===== src/rtl/maze_packet_rx_pkg.sv =====
// Shared definitions for the maze packet receiver: FSM encoding, tile-word
// field positions and frame lengths.
// Build option: MAZE_PACKET_RX_PARITY_EN selects 17-bit frames with odd parity.
package maze_packet_rx_pkg;

    typedef enum logic [1:0] {
        ST_IDLE  = 2'd0,
        ST_SHIFT = 2'd1,
        ST_CHECK = 2'd2
    } state_t;

    // Tile word layout {y, x, tile}
    localparam int unsigned Y_MSB = 15;
    localparam int unsigned Y_LSB = 14;
    localparam int unsigned X_MSB = 13;
    localparam int unsigned X_LSB = 11;

    localparam logic [4:0] FRAME_LEN_DATA   = 5'd16;
    localparam logic [4:0] FRAME_LEN_PARITY = 5'd17;

`ifdef MAZE_PACKET_RX_PARITY_EN
    localparam bit PARITY_EN = 1'b1;
`else
    localparam bit PARITY_EN = 1'b0;
`endif

    localparam logic [4:0]  FRAME_LEN = PARITY_EN ? FRAME_LEN_PARITY : FRAME_LEN_DATA;
    localparam int unsigned SHREG_W   = PARITY_EN ? 17 : 16;

endpackage


===== src/rtl/maze_packet_rx_sync2.sv =====
// Two-flop synchronizer with asynchronous reset to a configurable idle level.
module sync2 #(
    parameter logic RST_VAL = 1'b0
) (
    input  logic CLK,
    input  logic RESET,
    input  logic din,
    output logic dout
);

    logic meta;

    // Resample the asynchronous input twice into the CLK domain
    always_ff @(posedge CLK or posedge RESET) begin
        if (RESET) begin
            meta <= RST_VAL;
            dout <= RST_VAL;
        end else begin
            meta <= din;
            dout <= meta;
        end
    end

endmodule


===== src/rtl/maze_packet_rx.sv =====
// Serial tile-word receiver for frames sent by the Arduino over a
// CS/CLK/DATA link, MSB first. Valid words are presented on DATA_OUT with a
// one-cycle DATA_VAL pulse; bad frames give a FRAME_ERR pulse.
// Build option: MAZE_PACKET_RX_PARITY_EN (17-bit frames, odd parity in last bit).
module maze_packet_rx
    import maze_packet_rx_pkg::*;
#(
    parameter int unsigned TIMEOUT_CYCLES = 50000,
    parameter int unsigned MAZE_X_MAX     = 5
) (
    input  logic        CLK,
    input  logic        RESET,
    input  logic        SER_CS,
    input  logic        SER_CLK,
    input  logic        SER_DATA,
    output logic [15:0] DATA_OUT,
    output logic        DATA_VAL,
    output logic        FRAME_ERR,
    output logic [7:0]  PKT_COUNT,
    output logic [7:0]  ERR_COUNT
);

    localparam int unsigned TW = (TIMEOUT_CYCLES > 2) ? $clog2(TIMEOUT_CYCLES) : 1;
    localparam logic [TW-1:0] TMO_LAST = TW'(TIMEOUT_CYCLES - 1);

    logic cs_s, clk_s, data_s;
    logic cs_d, clk_d, data_d;
    logic cs_rise_q, cs_fall_q, clk_rise_q, clk_edge_q;
    logic [1:0] warm;
    logic cs_armed;

    state_t               state;
    logic [4:0]           bit_cnt;
    logic [SHREG_W-1:0]   shreg;
    logic [TW-1:0]        timer;
    logic [15:0]          rx_word;
    logic                 frame_ok;

    sync2 #(.RST_VAL(1'b1)) u_sync_cs (
        .CLK(CLK), .RESET(RESET), .din(SER_CS), .dout(cs_s)
    );
    sync2 #(.RST_VAL(1'b0)) u_sync_clk (
        .CLK(CLK), .RESET(RESET), .din(SER_CLK), .dout(clk_s)
    );
    sync2 #(.RST_VAL(1'b0)) u_sync_data (
        .CLK(CLK), .RESET(RESET), .din(SER_DATA), .dout(data_s)
    );

    // Registered edge pulses; data is delayed alongside so it lines up with clk_rise_q.
    // CS falls are only honoured once CS has been seen high after reset, so a CS
    // held low across reset release is not mistaken for a new frame start.
    always_ff @(posedge CLK or posedge RESET) begin
        if (RESET) begin
            cs_d       <= 1'b1;
            clk_d      <= 1'b0;
            data_d     <= 1'b0;
            cs_rise_q  <= 1'b0;
            cs_fall_q  <= 1'b0;
            clk_rise_q <= 1'b0;
            clk_edge_q <= 1'b0;
            warm       <= '0;
            cs_armed   <= 1'b0;
        end else begin
            cs_d       <= cs_s;
            clk_d      <= clk_s;
            data_d     <= data_s;
            cs_rise_q  <= cs_s & ~cs_d;
            cs_fall_q  <= ~cs_s & cs_d & cs_armed;
            clk_rise_q <= clk_s & ~clk_d;
            clk_edge_q <= clk_s ^ clk_d;
            warm       <= {warm[0], 1'b1};
            cs_armed   <= cs_armed | (warm[1] & cs_s);
        end
    end

    // Frame validation: length, x range and (optionally) odd parity
    always_comb begin
        rx_word  = '0;
        frame_ok = 1'b0;
`ifdef MAZE_PACKET_RX_PARITY_EN
        rx_word  = shreg[16:1];
        frame_ok = (bit_cnt == FRAME_LEN)
                && ({29'd0, rx_word[X_MSB:X_LSB]} < MAZE_X_MAX)
                && (^shreg);
`else
        rx_word  = shreg;
        frame_ok = (bit_cnt == FRAME_LEN)
                && ({29'd0, rx_word[X_MSB:X_LSB]} < MAZE_X_MAX);
`endif
    end

    // Receive FSM with registered outputs and counters
    always_ff @(posedge CLK or posedge RESET) begin
        if (RESET) begin
            state     <= ST_IDLE;
            bit_cnt   <= '0;
            shreg     <= '0;
            timer     <= '0;
            DATA_OUT  <= '0;
            DATA_VAL  <= 1'b0;
            FRAME_ERR <= 1'b0;
            PKT_COUNT <= '0;
            ERR_COUNT <= '0;
        end else begin
            DATA_VAL  <= 1'b0;
            FRAME_ERR <= 1'b0;
            case (state)
                ST_IDLE: begin
                    if (cs_fall_q) begin
                        state   <= ST_SHIFT;
                        bit_cnt <= '0;
                        shreg   <= '0;
                        timer   <= '0;
                    end
                end
                ST_SHIFT: begin
                    if (cs_rise_q) begin
                        // a SER_CLK edge coinciding with CS release is dropped here
                        state <= ST_CHECK;
                    end else if (timer == TMO_LAST) begin
                        state     <= ST_IDLE;
                        FRAME_ERR <= 1'b1;
                        if (ERR_COUNT != '1) ERR_COUNT <= ERR_COUNT + 1'b1;
                    end else begin
                        if (clk_rise_q) begin
                            shreg <= {shreg[SHREG_W-2:0], data_d};
                            if (bit_cnt != '1) bit_cnt <= bit_cnt + 1'b1;
                        end
                        if (clk_edge_q) timer <= '0;
                        else            timer <= timer + 1'b1;
                    end
                end
                ST_CHECK: begin
                    state <= ST_IDLE;
                    if (frame_ok) begin
                        DATA_OUT  <= {rx_word[Y_MSB:Y_LSB], rx_word[X_MSB:X_LSB],
                                      rx_word[X_LSB-1:0]};
                        DATA_VAL  <= 1'b1;
                        PKT_COUNT <= PKT_COUNT + 1'b1;
                    end else begin
                        FRAME_ERR <= 1'b1;
                        if (ERR_COUNT != '1) ERR_COUNT <= ERR_COUNT + 1'b1;
                    end
                end
                default: state <= ST_IDLE;
            endcase
        end
    end

endmodule


===== config.mk =====
export PLATFORM = ihp-sg13g2
export DESIGN_NAME = maze_packet_rx
export DESIGN_NICKNAME = d
export VERILOG_FILES = /design/src/rtl/maze_packet_rx_pkg.sv /design/src/rtl/maze_packet_rx_sync2.sv /design/src/rtl/maze_packet_rx.sv
export SDC_FILE = /design/constraint.sdc
export NUM_CORES = 1
export LEC_CHECK = 0
export BUFFER_PORTS_ARGS = -buffer_cell sg13g2_buf_4
export CORE_AREA = 18 18 127 130
export CTS_CLUSTER_SIZE = 8
export DETAILED_ROUTE_END_ITERATION = 12
export DIE_AREA = 0 0 145 148
export PLACE_DENSITY = 0.82
export SLEW_MARGIN = 20
export SYNTH_ARGS = -nofsm -noshare
export SYNTH_HDL_FRONTEND = slang
export SYNTH_SLANG_ARGS = --single-unit

===== constraint.sdc =====
create_clock -name CLK -period 3.1 [get_ports CLK]
set_clock_uncertainty 0.15 [all_clocks]
set_input_delay 0 -clock CLK [delete_from_list [all_inputs] [get_ports CLK]]
set_output_delay 0 -clock CLK [all_outputs]
set_load 0.02 [all_outputs]

# Yosys cells after proc, flatten, opt, wreduce, memory -nomap -nowiden
# Cells that the tools add are included.
word_totals:
  regBits: 89
  latchBits: 0
  ramBits: 0
  romBits: 0
  word_cells: 93
  n_memories: 0
op_classes:
  addsub: 4
  multipliers: 0
  div: 0
  order_cmp: 1
  eq_ne: 14
  n_shift: 0
  muxes: 30
  n_bitwise: 10
  reduce_logical: 10
op_table:
  columns: ["operator", "n"]
  rows:
  - ["16-bit 2-to-1 mux", 7]
  - ["16-bit case mux with 2 select lines", 2]
  - ["8-bit 2-to-1 mux", 4]
  - ["5-bit 2-to-1 mux", 5]
  - ["16-bit by 1-bit adder with 16-bit output, second input constant", 1]
  - ["8-bit by 1-bit adder with 8-bit output, second input constant", 2]
  - ["16-bit == test, second input constant", 1]
  - ["8-bit case mux with 2 select lines", 1]
  - ["2-bit inequality test, second input constant", 7]
  - ["5-bit case mux with 2 select lines", 1]
  - ["8-bit inequality test, second input constant", 1]
  - ["4-bit AND reduction", 2]
  - ["2-bit 2-to-1 mux", 3]
  - ["6-bit AND reduction", 1]
  - ["5-bit by 1-bit adder with 5-bit output, second input constant", 1]
  - ["1-bit bitwise AND", 5]
  - ["5-bit == test, second input constant", 1]
  - ["1-bit 2-to-1 mux", 5]
  - ["5-bit inequality test, second input constant", 1]
  - ["5-bit AND reduction", 1]
  - ["2-bit case mux with 2 select lines", 1]
  - ["2-bit AND reduction", 2]
  - ["2-bit nonzero test", 2]
  - ["3-bit < comparator, second input constant", 1]
  - ["9 further kinds", 11]

# Longest topological paths before layout
# Gate-level depths: netlist (run 1).
depth:
  depth_word: 6
  mapped_depth: 9

# Hierarchy
# From an unflattened synthesis (run 1), not the netlist that was laid out.
unflattened:
  hier_cells: 333
  area_unflattened_um2: 7097.9
modules_own_cells:
  columns: ["mod", "n_inst", "cells_each", "area_each_um2"]
  rows:
  - ["maze_packet_rx", 1, 322, 6767.7]
  - ["sync2 at u_sync_clk ...", 2, 3, 105.2]
  - ["sync2 at u_sync_cs", 1, 5, 119.8]

# Worst setup path after synthesis (run 1)
# Ideal clock, no wire load.
synth_timing:
  path_type: "flip-flop to flip-flop"
  start: "reg state[0]"
  end: "reg ERR_COUNT[5]"
  setup_ns: 0.119
  arrival_time_ns: 1.132
  required_ns: 2.831
  path_slack_ns: 1.699
  path_stages_with_launch: 8
  n_path_buf: 1
  period_less_slack_ns: 1.401
  cell_sequence: "dfrbpq_1 > nor2b_2 > buf_8 > nand4_1 > or2_1 > a21oi_2 > nand4_1 > mux2_1"
synth_via:
  elab_chain_len: 3
  elab_cells_between_ends: 8
  cone_classes: "eq/ne (5); mux (1); reduce/logical (2)"
synth_lines:
  columns: ["element", "line_no", "rtl"]
  rows:
  - ["from (decl)", "maze_packet_rx.sv:32", "state_t state;"]
  - ["from (signal assigned)", "maze_packet_rx.sv:95", "state <= ST_IDLE;"]
  - ["from (signal assigned)", "maze_packet_rx.sv:110", "state <= ST_SHIFT;"]
  - ["from (signal assigned)", "maze_packet_rx.sv:119", "state <= ST_CHECK;"]
  - ["2-bit by 1-bit == test with 1-bit output / 2-bit == test (equally long branches)", "maze_packet_rx.sv:107", "case (state)"]
  - ["2-bit inequality test (no line) / 2-bit nonzero test (equally long branches)", null, null]
  - ["4-bit AND reduction (no line)", null, null]
  - ["to (signal assigned)", "maze_packet_rx.sv:123", "if (ERR_COUNT != '1) ERR_COUNT <= ERR_COUNT + 1'b1;"]
  - ["to (signal assigned)", "maze_packet_rx.sv:142", "if (ERR_COUNT != '1) ERR_COUNT <= ERR_COUNT + 1'b1;"]
  - ["to (decl)", "maze_packet_rx.sv:20", "output logic [7:0] ERR_COUNT"]
# Several ways; a longest one is shown, not always the timed one.
# A chain may end at the register's enable or synchronous reset.

# Final worst setup path (run 1)
layout_timing:
  start: "reg state[1]"
  end: "reg PKT_COUNT[7]"
layout_via:
  elab_chain_len: 2
layout_lines:
  columns: ["element", "line_no", "rtl"]
  rows:
  - ["2-bit == test", "maze_packet_rx.sv:107", null]
  - ["2-bit AND reduction (no line)", null, null]
  - ["to (signal assigned)", "maze_packet_rx.sv:139", "PKT_COUNT <= PKT_COUNT + 1'b1;"]
  - ["to (decl)", "maze_packet_rx.sv:19", "output logic [7:0] PKT_COUNT,"]
# Every way passes these cells.

==> impl_metrics.yaml, run 1 <==
status:
  status: "complete, but fails checks"
  violations: "fanout limit"
min_path:
  hold_class: "flip-flop to flip-flop"
  worstHoldStart: "warm[0]$_DFF_PP0_"
power_and_ir_drop:
  peakVddDrop_mv: 5.52
  p_leak_nw: 297
  power_w: 0.00246
  power_density_mw_per_mm2: 306
final_layout:
  diodes: 0
  final_util_pct: 67.5
  syn_to_final_growth_pct: 17.2
  fin_nets: 416
  drive_gt1_share_pct: 14.4
critical_path:
  critPathSlowestCell: "nand4_1"
  timing.rr.start: "state[1]$_DFFE_PP0P_"
  cp-startpoint: "state[1]$_DFFE_PP0P_"
  cp-start-kind: "flip-flop"
  criticalPathCategory: "flip-flop to flip-flop"
  max_stage_delay_ns: 0.50
  cp_cell_sequence: "nor2b_1 -> nand4_1 -> nor3_2 -> nand4_1 -> or2_1 -> xnor2_1"
  cpMostUsedCell: "nand4_1"
  cp-end-kind: "flip-flop"
  required_ns: 3.16
  cp_max_fo: 8
  worstPathArrival_ns: 1.95
routing:
  wl_metal2_um: 5700
  drc: 0
  drt_wl_total_um: 9930
  drt_iter0_markers: 170
  top_layer: "Metal4"
  dr.pass1.iters: 4
  vias_per_cell: 6.15
  num_vias: 2560
  routed-wl-metal3_um: 4020
  wl_per_cell_um: 23.9
  dr_wl_metal4_um: 206
  ant_nets: 0
global_route:
  antenna_found_initial: 0
  grt.total_usage_pct: 6.82
  grt_max_degree: 17
  grt_pass1_vias: 2660
  grt_pass1_wl_um: 16600
  grt-ovfl-total: 0
synth:
  synth_seq_cells: 89
  syn_nets: 336
  ys_types: 34
  netlist_instances: 331
  synth_flop_cell: "dfrbpq_1"
  syn_area_mm2: 0.00685
  synth_area_per_cell_um2: 20.7
  yosysWarningCount: 1
  seq_area_frac_synth_pct: 63.7
clock_tree:
  root_buffer: "buf_4"
  clock-sinks: 89
  cts_setup_buffers: 0
  cts_made_buffers: 17
  cts_buffer_depth: 2
  h-tree-depth: 4
  insertion_delay_ns: 0.33
  cts_tree: "built"
  clkTransAtPathRegs_ns: 0.04
timing:
  setup_tns_ns: 0
  post-route-period-util_pct: 60.9
  max-slew-margin-rel_pct: 77.8
  final_max_slew_viol_count: 0
  finalCriticalPeriod_ns: 1.89
  worstMarginPinSlew_ns: 0.556
  hold_viol_final: 0
  drv_fanout: 1
  max_freq_mhz: 530
  setup_viol: 0
  grt_setup_unrepaired: "false"
place:
  hpwl_um: 7340
  io_buffers: 38
  gp_congestion: 0.488
floorplan:
  die_area_mm2: 0.0215
  design.core.area_mm2: 0.0119
  io_pins: 39
  nWellTaps: 0
  die_h_um: 148
  start_util_pct: 57.6
  fp-row-count: 29
  dieWidth_um: 145
run:
  drv_cap: 0
-- power breakdown --
part / internal, W / switching, W
registers: 0.00161 / 0.0000326
clock network: 0.000395 / 0.000278
logic: 0.0000539 / 0.0000924
total: 0.00206 / 0.000403
-- metal layers --
layer   up-vias  track usage, %
Metal4        0               0
Metal2     1152            19.0
Metal5        -               0
Metal3       42            9.60
Metal1     1366               -
-- critical path: cells and delay by family, from the launching register on --
| kind | cells | cell delay [ns] |
|---|---|---|
| xor gates and xnor gates | 1 | 0.09 |
| and+or+nand+nor | 5 | 1.29 |
| DFF | 1 | 0.24 |
-- flip-flops by register name, indices dropped and copies added, names as in the netlist, 2 cells and up --
| signal | flops |
|---|---|
| timer | 16 |
| DATA_OUT | 16 |
| PKT_COUNT | 8 |
| rx_word | 16 |
| state | 2 |
| ERR_COUNT | 8 |
| warm | 2 |
| bit_cnt | 5 |
-- synthesized netlist by cell type, types with 4 or more instances --
library cell / n / area [µm²]
nand3_1: 10 / 90.7
dfrbpq_1: 89 / 4360
and3_1: 6 / 76.2
mux2_1: 21 / 381
nor3_1: 4 / 36.3
o21ai_1: 17 / 154
buf_2: 5 / 45.4
nand2b_1: 9 / 81.6
nor2_1: 22 / 160
nand2_1: 47 / 341
buf_1: 4 / 29.0
a21oi_1: 11 / 99.8
nand4_1: 13 / 142
and2_1: 5 / 45.4
xnor2_1: 11 / 160
inv_1: 9 / 49.0
or2_1: 4 / 36.3
nor2b_1: 8 / 72.6
xor2_1: 13 / 189
-- stage by stage --
stage          cell area, µm²  setup WS, ns  hold WS [ns]  instances
2_1_floorplan            6850          1.20        -0.118        331
3_3_place_gp             7480          1.31       -0.0582        385
3_5_place_dp             7480          1.24       -0.0571        385
4_1_cts                  8030          1.22        0.0441        416
5_1_grt                  8030          1.11        0.0470        416
6_report                 8030          1.21        0.0436        416
-- cell usage in the layout (no fill, tap or decap), types with 4 or more instances in the layout --
cell / Yosys / layout
or2_1: 4 / 4
a21oi_1: 11 / 11
mux2_1: 21 / 21
nand3_1: 10 / 10
buf_1: 4 / 27
nand4_1: 13 / 13
nor3_1: 4 / 4
buf_4: 1 / 39
nor2b_1: 8 / 8
dfrbpq_1: 89 / 89
o21ai_1: 17 / 17
nand2b_1: 9 / 9
nand2_1: 47 / 47
inv_1: 9 / 16
xor2_1: 13 / 13
buf_8: 1 / 16
dlygate4sd3_1: 0 / 7
nor2_1: 22 / 22
and3_1: 6 / 6
xnor2_1: 11 / 11
and2_1: 5 / 5
-- cell type report --
class,count,area [µm²]
sequential,89,4360
fill,538,3860
multi-input combinational,220,2310
timing repair buffer,72,862
clock buffer,17,392
inverter,10,56.2
clock inverter,7,38.1
tie,1,7.26
-- kinds of logic (layout without fill, tap and decap cells) --
group / after synthesis / count (layout) / share of synthesized area, %
compound gates: 36 / 36 / 5.22
xor+xnor: 24 / 24 / 5.09
buf+inv: 21 / 106 / 2.46
flops: 89 / 89 / 63.7
mux: 21 / 21 / 5.56
other cells: 1 / 1 / 0.106
simple gates: 139 / 139 / 17.9
-- path summary, 6_finish.rpt --
| path | endpoint | slack [ns] | depth (start not counted) |
|---|---|---|---|
| setup / recovery | PKT_COUNT[7]$_DFFE_PP0P_ | 1.21 | 6 |
| hold / removal | warm[1]$_DFF_PP0_ | 0.04 | 0 |
| setup reg to reg | PKT_COUNT[7]$_DFFE_PP0P_ | 1.21 | 6 |
| hold reg to reg | warm[1]$_DFF_PP0_ | 0.04 | 0 |
| max in group asynchronous | PKT_COUNT[7]$_DFFE_PP0P_ | 1.78 | 7 |
| min in group asynchronous | warm[1]$_DFF_PP0_ | 0.15 | 3 |
-- repair_timing --
| item | CTS | global route |
|---|---|---|
| gates resized for setup | 0 | 0 |
| endpoints found under the hold margin | 7 | 0 |
| hold buffers | 7 | 0 |
No activity file was read; power rests on OpenSTA's default activity.
==> run 2, diff against run 1 <==
- CORE_AREA: 18 18 127 130 -> 18 18 134 137
- DIE_AREA: 0 0 145 148 -> 0 0 152 155
- PLACE_DENSITY: 0.82 -> 0.77
- clock period: 3.1 -> 1.7 ns (I/O delays scaled with it)
==> run 2 against run 1 <==
  * Non-clock buffer count is 12 higher
  * Global-route usage is 0.69 points lower
  * Via count is 2.2% lower
  * The flow still finishes with violations (fanout limit)
  * Cell count is 2.9% higher
  * Sequential share of layout area is 0.67 points lower
  * Power is 83% higher
  * Critical endpoint is now ERR_COUNT[2]$_DFFE_PP0P_
==> impl_metrics.yaml, run 2 (synthesized netlist as in run 1, its figures left out) <==
timing:
  max-slew-margin-rel_pct: 88.6
  setup_tns_ns: 0
  setup_ws_ns: 0.180
  setup_viol: 0
  worstMarginPinSlew_ns: 0.285
  hold_viol_final: 0
  grt_setup_unrepaired: "false"
  post-route-period-util_pct: 89.4
  final_max_slew_viol_count: 0
  drv_fanout: 1
  timing.hold.ws_ns: 0.0436
  max_freq_mhz: 658
  finalCriticalPeriod_ns: 1.52
routing:
  drc: 0
  drt_wl_total_um: 9660
  drt_iter0_markers: 85
  vias_per_cell: 5.85
  ant_nets: 0
  wl_per_cell_um: 22.6
  dr.pass1.iters: 4
  num_vias: 2503
place:
  gp_congestion: 0.484
  hpwl_um: 7170
  dp_slack_ns: 0.143
  io_buffers: 38
min_path:
  worstHoldEndpoint: "data_d$_DFF_PP0_"
  whs_path_depth: 0
  hold_class: "flip-flop to flip-flop"
  worstHoldStart: "u_sync_data.dout$_DFF_PP0_"
final_layout:
  final_util_pct: 60.0
  fillers: 662
  diodes: 0
  mostFrequentLayoutCell: "dfrbpq_1"
  drive_gt1_share_pct: 15.0
  fin_nets: 428
  syn_to_final_growth_pct: 18.7
  multiInputGateArea_mm2: 0.00231
  final_cell_mix: "89 x dfrbpq_1, 47 x nand2_1, 40 x buf_4, 36 x buf_1, 22 x nor2_1"
  seq_area_mm2: 0.00436
clock_tree:
  cts_made_buffers: 17
  root_buffer: "buf_4"
  insertion_delay_ns: 0.33
  clkTransAtPathRegs_ns: 0.03
  clock-sinks: 89
  cts_tree: "built"
  cts_buffer_depth: 2
  h-tree-depth: 4
global_route:
  grt_pass1_vias: 2714
  grt_max_degree: 17
  grt.total_usage_pct: 6.13
  antenna_found_initial: 0
  grt_pass1_wl_um: 16700
  grt-ovfl-total: 0
power_and_ir_drop:
  clockPowerShare_pct: 27.3
  p_comb_share_pct: 6.4
  internal_power_w: 0.00377
  p_seq_share_pct: 66.4
  peakVddDrop_mv: 16.6
  power_density_mw_per_mm2: 554
  p_sw_w: 0.000738
  p_sw_share_pct: 16.4
  p_leak_nw: 396
run:
  drv_cap: 0
floorplan:
  die_h_um: 155
  fp-row-count: 31
  design.core.area_mm2: 0.0136
  start_util_pct: 50.5
  nWellTaps: 0
  io_pins: 39
  dieWidth_um: 152
  die_area_mm2: 0.0236
critical_path:
  cp_cell_sequence: "nor4_1 -> nand4_1 -> or2_1 -> a21oi_2 -> buf_1 -> nand4_1 -> xnor2_1"
  timing.rr.start: "timer[12]$_DFFE_PP0P_"
  critPathSlowestCell: "dfrbpq_1"
  cp_max_fo: 6
  worstPathArrival_ns: 1.58
  ff2ff_setup_slack_ns: 0.18
  r2r_cells: 7
  cp-start-kind: "flip-flop"
  cp-end-kind: "flip-flop"
  cp_top_family: "simple AND/OR/NAND/NOR gates"
  required_ns: 1.76
  cpMostUsedCell: "nand4_1"
  reg2reg_to: "ERR_COUNT[2]$_DFFE_PP0P_"
  criticalPathCategory: "flip-flop to flip-flop"
  cp_num_buf_inv: 1
  max_stage_delay_ns: 0.22
status:
  status: "complete, but fails checks"
  violations: "fanout limit"
[run 2: cell types whose count changed in the layout (fill, tap and decap cells not counted)]
cell	previous run	this run
buf_1	27	36
buf_2	0	2
buf_4	39	40
inv_1	16	15
inv_2	1	2
[run 2: cell type report]
type                       instances  share of cell area (%)
multi-input combinational        220                    28.4
inverter                          10                   0.714
clock inverter                     7                   0.469
timing repair buffer              84                    11.8
clock buffer                      17                    4.82
sequential                        89                    53.7
tie                                1                  0.0893
[run 2: layer usage]
metal,track usage (%),vias up,routed length (µm)
Metal4,0.0792,2,145
Metal5,0,-,16
Metal1,-,1386,-
Metal2,16.1,1085,5380
Metal3,9.31,30,4120
[run 2: stage by stage]
step / instance area, µm² / power (W) / std cells
global placement: 7570 / 0.00328 / 395
finish: 8130 / 0.00451 / 428
CTS: 8110 / 0.00453 / 426
floorplan: 6850 / 0.00320 / 331
detailed placement: 7570 / 0.00329 / 395
global route: 8130 / 0.00466 / 428
[run 2: what timing repair did]
action / 4_1_cts / 5_1_grt
hold endpoints to repair: 17 / 0
endpoints found under the setup margin: 0 / 3
hold buffers: 7 / 0
gates resized for setup: 0 / 1
setup buffers: 0 / 2
[run 2: power groups by stage]
stage / logic, W / clock network [W] / registers [W]
CTS: 0.000285 / 0.00126 / 0.00299
global route: 0.000321 / 0.00134 / 0.00300
floorplan: 0.000198 / 0 / 0.00301
global placement: 0.000267 / 0 / 0.00301
detailed placement: 0.000274 / 0 / 0.00302
finish: 0.000287 / 0.00123 / 0.00299
[run 2: how the worst max path moves through the flow]
stage                                startpoint                        to  slack [ns]  depth (start not counted)
after global placement    timer[12]$_DFFE_PP0P_  ERR_COUNT[2]$_DFFE_PP0P_        0.20                          7
after floorplan            state[0]$_DFFE_PP0P_  ERR_COUNT[5]$_DFFE_PP0P_        0.30                          7
after CTS                  timer[0]$_DFFE_PP0P_  ERR_COUNT[2]$_DFFE_PP0P_        0.13                          7
final                     timer[12]$_DFFE_PP0P_  ERR_COUNT[2]$_DFFE_PP0P_        0.18                          7
after global routing      timer[12]$_DFFE_PP0P_  ERR_COUNT[2]$_DFFE_PP0P_        0.02                          7
after detailed placement   timer[0]$_DFFE_PP0P_  ERR_COUNT[2]$_DFFE_PP0P_        0.14                          7
